`src/rtl/alu_pkg.sv`:
```
// alu_pkg: shared ALU constants and divider FSM state encodings.
package alu_pkg;
    localparam int ALU_WIDTH = 16;
    localparam int ALU_CNT_W = $clog2(ALU_WIDTH);
    localparam logic [1:0] S_IDLE = 2'd0;
    localparam logic [1:0] S_RUN  = 2'd1;
    localparam logic [1:0] S_DONE = 2'd2;
endpackage

```
`src/rtl/div_step.sv`:
```
// div_step: one combinational restoring-division iteration.
module div_step
    import alu_pkg::*;
#(
    parameter int WIDTH = ALU_WIDTH
) (
    input  logic [WIDTH-1:0] rem_i,
    input  logic             bit_i,
    input  logic [WIDTH-1:0] dvs_i,
    output logic [WIDTH-1:0] rem_o,
    output logic             q_o
);
    // Shifted remainder is WIDTH+1 bits so the trial subtract cannot overflow.
    logic [WIDTH:0] shifted, diff;
    assign shifted = {rem_i, bit_i};
    assign diff    = shifted - {1'b0, dvs_i};
    assign q_o     = shifted >= {1'b0, dvs_i};
    assign rem_o   = q_o ? diff[WIDTH-1:0] : shifted[WIDTH-1:0];
endmodule

```
`src/rtl/alu_divider.sv`:
```
// alu_divider: iterative unsigned restoring divider with start/done handshake,
// resolving one quotient bit per clock.
module alu_divider
    import alu_pkg::*;
#(
    parameter int WIDTH = ALU_WIDTH
) (
    input  logic             clk,
    input  logic             rst_n,
    input  logic             start,
    input  logic [WIDTH-1:0] dividend,
    input  logic [WIDTH-1:0] divisor,
    output logic             busy,
    output logic             done,
    output logic [WIDTH-1:0] quotient,
    output logic [WIDTH-1:0] remainder,
    output logic             div_by_zero
);
    localparam int CW = $clog2(WIDTH);

    logic [1:0]       state_q, state_d;
    logic [CW-1:0]    cnt_q, cnt_d;
    logic [WIDTH-1:0] rem_q, rem_d, dvd_q, dvd_d, dvs_q, dvs_d;
    logic [WIDTH-1:0] quo_q, quo_d, res_q, res_d;
    logic             dbz_q, dbz_d;
    logic [WIDTH-1:0] step_rem;
    logic             step_q;

    div_step #(.WIDTH(WIDTH)) u_step (
        .rem_i (rem_q),
        .bit_i (dvd_q[WIDTH-1]),
        .dvs_i (dvs_q),
        .rem_o (step_rem),
        .q_o   (step_q)
    );

    // Quotient bits shift into the dividend register as its bits shift out.
    always_comb begin
        state_d = state_q;
        cnt_d   = cnt_q;
        rem_d   = rem_q;
        dvd_d   = dvd_q;
        dvs_d   = dvs_q;
        quo_d   = quo_q;
        res_d   = res_q;
        dbz_d   = dbz_q;
        if (state_q == S_RUN) begin
            rem_d = step_rem;
            dvd_d = {dvd_q[WIDTH-2:0], step_q};
            cnt_d = cnt_q - 1'b1;
            if (cnt_q == '0) begin
                state_d = S_DONE;
                quo_d   = dvd_d;
                res_d   = step_rem;
            end
        end else if (start) begin
            dbz_d = divisor == '0;
            if (divisor == '0) begin
                state_d = S_DONE;
                quo_d   = '1;
                res_d   = dividend;
            end else begin
                state_d = S_RUN;
                dvd_d   = dividend;
                dvs_d   = divisor;
                rem_d   = '0;
                cnt_d   = CW'(WIDTH - 1);
            end
        end else begin
            state_d = S_IDLE;
        end
    end

    always_ff @(posedge clk) begin
        if (!rst_n) begin
            state_q <= S_IDLE;
            cnt_q   <= '0;
            rem_q   <= '0;
            dvd_q   <= '0;
            dvs_q   <= '0;
            quo_q   <= '0;
            res_q   <= '0;
            dbz_q   <= 1'b0;
        end else begin
            state_q <= state_d;
            cnt_q   <= cnt_d;
            rem_q   <= rem_d;
            dvd_q   <= dvd_d;
            dvs_q   <= dvs_d;
            quo_q   <= quo_d;
            res_q   <= res_d;
            dbz_q   <= dbz_d;
        end
    end

    assign busy        = state_q == S_RUN;
    assign done        = state_q == S_DONE;
    assign quotient    = quo_q;
    assign remainder   = res_q;
    assign div_by_zero = dbz_q;
endmodule

```
`config.mk`:
```
export PLATFORM = asap7
export DESIGN_NAME = alu_divider
export DESIGN_NICKNAME = d
export VERILOG_FILES = /design/src/rtl/alu_pkg.sv /design/src/rtl/div_step.sv /design/src/rtl/alu_divider.sv
export SDC_FILE = /design/constraint.sdc
export NUM_CORES = 1
export LEC_CHECK = 0
export ABC_AREA = 0
export BUFFER_PORTS_ARGS = -buffer_cell BUFx2_ASAP7_75t_R
export CAP_MARGIN = 20
export CORE_MARGIN = 2
export CORE_UTILIZATION = 34
export CORNER = TC
export CTS_CLUSTER_DIAMETER = 10
export DETAILED_ROUTE_END_ITERATION = 8
export GPL_ROUTABILITY_DRIVEN = 1
export GPL_TIMING_DRIVEN = 0
export HOLD_SLACK_MARGIN = 6.0
export PLACE_DENSITY = 0.52
export SYNTH_ARGS = -nofsm -noshare
export SYNTH_HDL_FRONTEND = slang
export SYNTH_SLANG_ARGS = --single-unit
```
`constraint.sdc`:
```
# times in ps, capacitances in fF
create_clock -name clk -period 450 [get_ports clk]
set_input_delay 67.5 -clock clk [delete_from_list [all_inputs] [get_ports clk]]
set_output_delay 67.5 -clock clk [all_outputs]
set_load 0.5 [all_outputs]
```
==> flow_metrics.py, run 1 <==
metrics = {
    "clocking": {
        "postCtsSetupBuffers": 0,
        "cts-root-buf": "BUFx4",
        "hold_buffers": 0,
        "clk_latency_ps": 68,
        "cts_buffer_depth": 2,
        "clkSlewWorstSetupHoldPaths_ps": 30,
        "cts_sinks": 87,
        "htreeDepth": 3,
        "cts_resized": 0,
        "tritoncts.num_buffers": 9,
        "cts_tree": "done",
    },
    "routing": {
        "drc": 0,
        "avgRoutedWirePerCell_um": 2.45,
        "drt_pass1_iterations": 4,
        "drt-m2-wl_um": 819,
        "first_iter_violations": 129,
        "vias": 5446,
        "vias_per_cell": 7.14,
        "wl_m3_um": 867,
        "final_antenna_net_count": 0,
        "m4WireLength_um": 147,
        "routed_wl_mm": 1.87,
    },
    "floorplan": {
        "io_pins": 70,
        "die_w_um": 18.5,
        "core-area_sq_um": 207,
        "die-area_sq_um": 343,
        "start_util": 0.346,
        "rows": 53,
        "fp.dieH_um": 18.5,
    },
    "timing": {
        "finClkSkew_ps": 4.85,
        "setup_violations": 0,
        "period_needed_ps": 417,
        "rsz0062_at_grt": "no",
        "fmax_mhz": 2400,
        "worst_pin_slew_ps": 88.2,
        "hold_viol": 0,
        "period_share": 0.926,
        "setup_tns_ps": 0,
        "drv_slew": 0,
        "max-slew-margin-rel": 0.724,
    },
    "global_route": {
        "grt_pass1_vias": 5105,
        "grt_pass1_wl_mm": 2.80,
        "grt_max_degree": 17,
        "overflow": 0,
        "gr-usage-all-layers": 0.0647,
    },
    "yosys": {
        "yosysSeqAreaShare": 0.354,
        "synth_flop_cell": "DFFHQNx1",
        "ys_types": 39,
        "ys_seq_elements": 87,
        "syn-num-nets": 608,
        "synth_largest_area_cell": "DFFHQNx1",
        "netlist_area_sq_um": 71.7,
        "synth_top_area_share": 0.354,
        "synth_most_common_cell": "DFFHQNx1",
        "synthTopCellsByCount": "DFFHQNx1, INVx1, OA211x2",
        "ys_top_cells_by_area": "DFFHQNx1, OA211x2, INVx1",
        "syn-mean-instance-area_sq_um": 0.125,
        "ys_warn_count": 1,
        "async_flop_share": 0,
        "netlist_instances": 572,
    },
    "pwr": {
        "vdd_ir_drop_max_mv": 2.20,
        "combinationalPowerShare": 0.380,
        "p_int_w": 0.000440,
        "leakagePower_nw": 72.6,
        "power_frac_seq": 0.411,
        "p_sw_w": 0.000240,
        "sw_frac_of_total": 0.353,
        "p_per_area_nw_per_um2": 8300,
        "p_clk_frac": 0.209,
    },
    "min_path": {
        "hp-class": "in -> reg",
    },
    "layout": {
        "drive_above_1_share": 0.412,
        "antenna_cells": 0,
        "nets": 688,
        "area_growth_pct": 14.2,
        "fill_cells": 1115,
        "final_cell_area_sq_um": 82.0,
    },
    "setup_path": {
        "cp_data_arrival_time_ps": 349,
        "critical_path.max_fanout": 10,
        "worstSetupStartpoint": "state_q[0]",
        "criticalPathCategory": "reg -> out",
        "r2r-end": "remainder[10]",
        "reg2regPathDepth": 10,
        "end_kind": "output pin",
        "r2r_slack_ps": 65,
        "critPathLaunchType": "flop",
        "timing.critical_path.to": "busy",
        "required_ps": 383,
        "timing.rr.start": "dvs_q[0]",
    },
    "placed_design": {
        "io_buffers": 69,
        "dp_hpwl_mm": 1.46,
        "place_congestion": 0.574,
        "placed_area_sq_um": 79.9,
    },
    "run": {
        "drv_cap": 0,
    },
    "status": {
        "status": "completed",
    },
}
==> area by class of cell <==
type / count / area (sq um) / share of cell area
buffer: 35 / 2.83 / 0.0345
clock buffer: 10 / 1.04 / 0.0126
clock inverter: 6 / 1.05 / 0.0128
inverter: 84 / 3.67 / 0.0448
multi-input combinational: 366 / 39.9 / 0.487
sequential: 87 / 25.4 / 0.310
tap: 106 / 3.09 / 0.0377
timing repair buffer: 69 / 5.03 / 0.0614
==> layout by cell type, fill, tap and decap left out, types with 9 or more instances in the layout <==
master / netlist / routed
BUFx2: 28 / 97
DFFHQNx1: 87 / 87
INVx1: 84 / 84
OA211x2: 65 / 65
NAND2x1: 42 / 42
AO21x1: 39 / 39
OR3x1: 36 / 36
OA21x2: 30 / 30
AO32x1: 20 / 20
XNOR2x2: 19 / 19
AND3x1: 19 / 19
AOI21x1: 17 / 17
AND2x2: 14 / 14
BUFx4: 0 / 9
==> stage by stage <==
step           setup WS (ps)  utilization  hold slack (ps)  cells  total power [W]
2_1_floorplan           98.2            -             63.6    572         0.000501
3_3_place_gp            50.4        0.386             67.5    747         0.000547
3_5_place_dp            49.0        0.386             67.3    747         0.000548
4_1_cts                 31.6        0.396             27.8    763         0.000683
5_1_grt                 17.5        0.396             24.8    763         0.000704
6_report                33.3        0.396             29.3    763         0.000680
==> per-layer routing <==
layer,share of wire,track usage
M7,0,0
M6,0,0
M5,0.018,0.0105
M4,0.079,0.0230
M3,0.46,0.125
M2,0.44,0.155
==> state kept, by name, indices dropped and copies added (netlist names) <==
| register | cells |
|---|---|
| dvd_q | 16 |
| dvs_q | 16 |
| quotient | 16 |
| rem_q | 16 |
| remainder | 16 |
| cnt_q | 4 |
| state_q | 2 |
| div_by_zero | 1 |
==> power by group through the flow <==
stage,sequential [W],combinational [W],clock (W)
after CTS,0.000280,0.000259,0.000144
after detailed placement,0.000290,0.000259,0
after global routing,0.000281,0.000271,0.000152
final,0.000280,0.000259,0.000142
after floorplan,0.000287,0.000214,0
after global placement,0.000290,0.000258,0
==> cell families after synthesis <==
family | share of synthesized area
AOI/OAI and AO/OA | 0.310
and+or+nand+nor | 0.170
buffers and inverters | 0.0906
DFF | 0.354
xor gates and xnor gates | 0.0632
adders and majority gates | 0.0120
==> worst min-delay path by stage <==
stage	startpoint	endpoint	slack, ps	cells after the start
2_1_floorplan	quotient[0]	quotient[0]	64	2
3_3_place_gp	dvd_q[2]	dvd_q[2]	67	2
3_5_place_dp	dvd_q[10]	dvd_q[10]	67	2
4_1_cts	divisor[11]	dvs_q[11]	28	2
5_1_grt	divisor[12]	dvs_q[12]	25	2
6_report	divisor[12]	dvs_q[12]	29	2
==> critical path, stage by stage, from the launching register on <==
cell      delay, ps
DFFHQNx1         79
INVx1            26
NAND2x1          49
INVx1            49
BUFx2            49
BUFx2            28
(Power assumes the default switching activity.)
==> run 2: changes to the inputs <==
--- a/config.mk
+++ b/config.mk
@@ -16,7 +16,7 @@
 export GPL_ROUTABILITY_DRIVEN = 1
 export GPL_TIMING_DRIVEN = 0
 export HOLD_SLACK_MARGIN = 6.0
-export PLACE_DENSITY = 0.52
+export PLACE_DENSITY = 0.65
 export SYNTH_ARGS = -nofsm -noshare
 export SYNTH_HDL_FRONTEND = slang
 export SYNTH_SLANG_ARGS = --single-unit
==> run 2 against run 1 <==
Effect of this change: final cell count unchanged; largest cell class unchanged; non-clock buffer count stayed put; clock power is 14% higher; cell area barely moved; sequential power about the same; critical path depth unchanged; combinational power hardly changed; clock skew up 0.22 ps; global-route usage fell by 0.11 points; core utilization barely moved.
==> flow_metrics.py, run 2 (synthesized netlist as in run 1, its figures left out) <==
metrics = {
    "status": {
        "status": "completed",
    },
    "clocking": {
        "clkSlewWorstSetupHoldPaths_ps": 29,
        "htreeDepth": 3,
        "postCtsSetupBuffers": 0,
        "cts_sinks": 87,
        "hold_buffers": 0,
        "cts_tree": "done",
        "tritoncts.num_buffers": 9,
        "cts-root-buf": "BUFx4",
        "cts_resized": 0,
        "cts_buffer_depth": 2,
        "clk_latency_ps": 67,
    },
    "setup_path": {
        "required_ps": 383,
        "critical_path.max_fanout": 10,
        "critPathLaunchType": "flop",
        "cpPeakStageDelay_ps": 78,
        "cp_slowest_cell": "DFFHQNx1",
        "cp_data_arrival_time_ps": 347,
        "cp_cell_sequence": "INVx1 -> NAND2x1 -> INVx1 -> BUFx2 -> BUFx2",
        "criticalPathCategory": "reg -> out",
        "end_kind": "output pin",
    },
    "run": {
        "drv_cap": 0,
    },
    "timing": {
        "rsz0062_at_grt": "no",
        "finClkSkew_ps": 5.07,
        "drv_slew": 0,
        "period_needed_ps": 414,
        "setup_tns_ps": 0,
        "setup_ws_ps": 35.6,
        "setup_violations": 0,
        "max-slew-margin-rel": 0.723,
        "fmax_mhz": 2410,
        "worst_pin_slew_ps": 88.7,
        "period_share": 0.921,
        "hold_viol": 0,
    },
    "routing": {
        "drc": 0,
        "avgRoutedWirePerCell_um": 2.39,
        "final_antenna_net_count": 0,
        "first_iter_violations": 113,
        "vias": 5584,
        "drt_pass1_iterations": 4,
        "vias_per_cell": 7.32,
        "routed_wl_mm": 1.82,
    },
    "global_route": {
        "gr-usage-all-layers": 0.0636,
        "use_m4": 0.0221,
        "grt_util_m2": 0.153,
        "grt.busiest_layer": "M2",
        "grt_max_degree": 16,
        "grt_pass1_vias": 5164,
        "grt_use_m3": 0.119,
        "overflow": 0,
        "grt_pass1_wl_mm": 2.79,
    },
    "placed_design": {
        "dp_hpwl_mm": 1.44,
        "io_buffers": 69,
        "dp.cells": 747,
        "place_congestion": 0.588,
        "preCtsSetupSlack_ps": 52.7,
    },
    "layout": {
        "nets": 688,
        "area_growth_pct": 14.2,
        "final_common_cell": "BUFx2",
        "mostFrequentLayoutCells": "BUFx2, DFFHQNx1, INVx1",
        "drive_above_1_share": 0.412,
        "fin_cells": 763,
        "antenna_cells": 0,
    },
    "floorplan": {
        "fp.dieH_um": 18.5,
        "rows": 53,
        "core-area_sq_um": 207,
        "start_util": 0.346,
        "die_w_um": 18.5,
        "die-area_sq_um": 343,
        "io_pins": 70,
    },
    "pwr": {
        "vdd_ir_drop_max_mv": 2.19,
        "p_per_area_nw_per_um2": 8550,
        "leakagePower_nw": 73.3,
    },
    "min_path": {
        "hp-class": "in -> reg",
    },
}
-- run 2: path summary, 6_finish.rpt --
path | start | end | slack, ps | cells after the start
worst min-delay path | divisor[0] | dvs_q[0] | 30 | 2
worst max-delay path | state_q[0] | busy | 36 | 5
worst max register to register | state_q[0] | dvd_q[14] | 68 | 8
worst min register to register | quotient[0] | quotient[0] | 66 | 2
-- run 2: critical path: cells and delay by family, from the launching register on --
family / cells / cell delay (ps)
buffers and inverters: 4 / 150
DFF: 1 / 78
and+or+nand+nor: 1 / 50
-- run 2: per-stage QoR --
step           total power [W]  instance area, sq um  utilization  hold slack (ps)
3_5_place_dp          0.000547                  79.9        0.386             66.4
6_report              0.000701                  81.9        0.396             30.0
5_1_grt               0.000721                  81.9        0.396             24.6
2_1_floorplan         0.000501                  71.7            -             63.6
4_1_cts               0.000700                  81.9        0.396             28.3
3_3_place_gp          0.000545                  79.9        0.386             65.9
-- run 2: area by class of cell --
class                           instances  area, sq um
Buffer                                 35         2.83
Clock buffer                           12         1.63
Clock inverter                          4        0.408
Fill cell                            1042          125
Inverter                               84         3.67
Multi-Input combinational cell        366         39.9
Sequential cell                        87         25.4
Tap cell                              106         3.09
Timing Repair Buffer                   69         5.03
-- run 2: layer usage --
metal  vias up  routed length, um
M1        2167                  -
M2        3035                742
M3         344                823
M4          38                204
M5           0                 50
M6           0                  0
M7           -                  0
-- run 2: report_power, final --
group	internal, W	switching [W]	leakage (nW)
logic	0.000131	0.000129	51.1
clock network	0.0000751	0.0000866	2.68
registers	0.000261	0.0000191	19.5
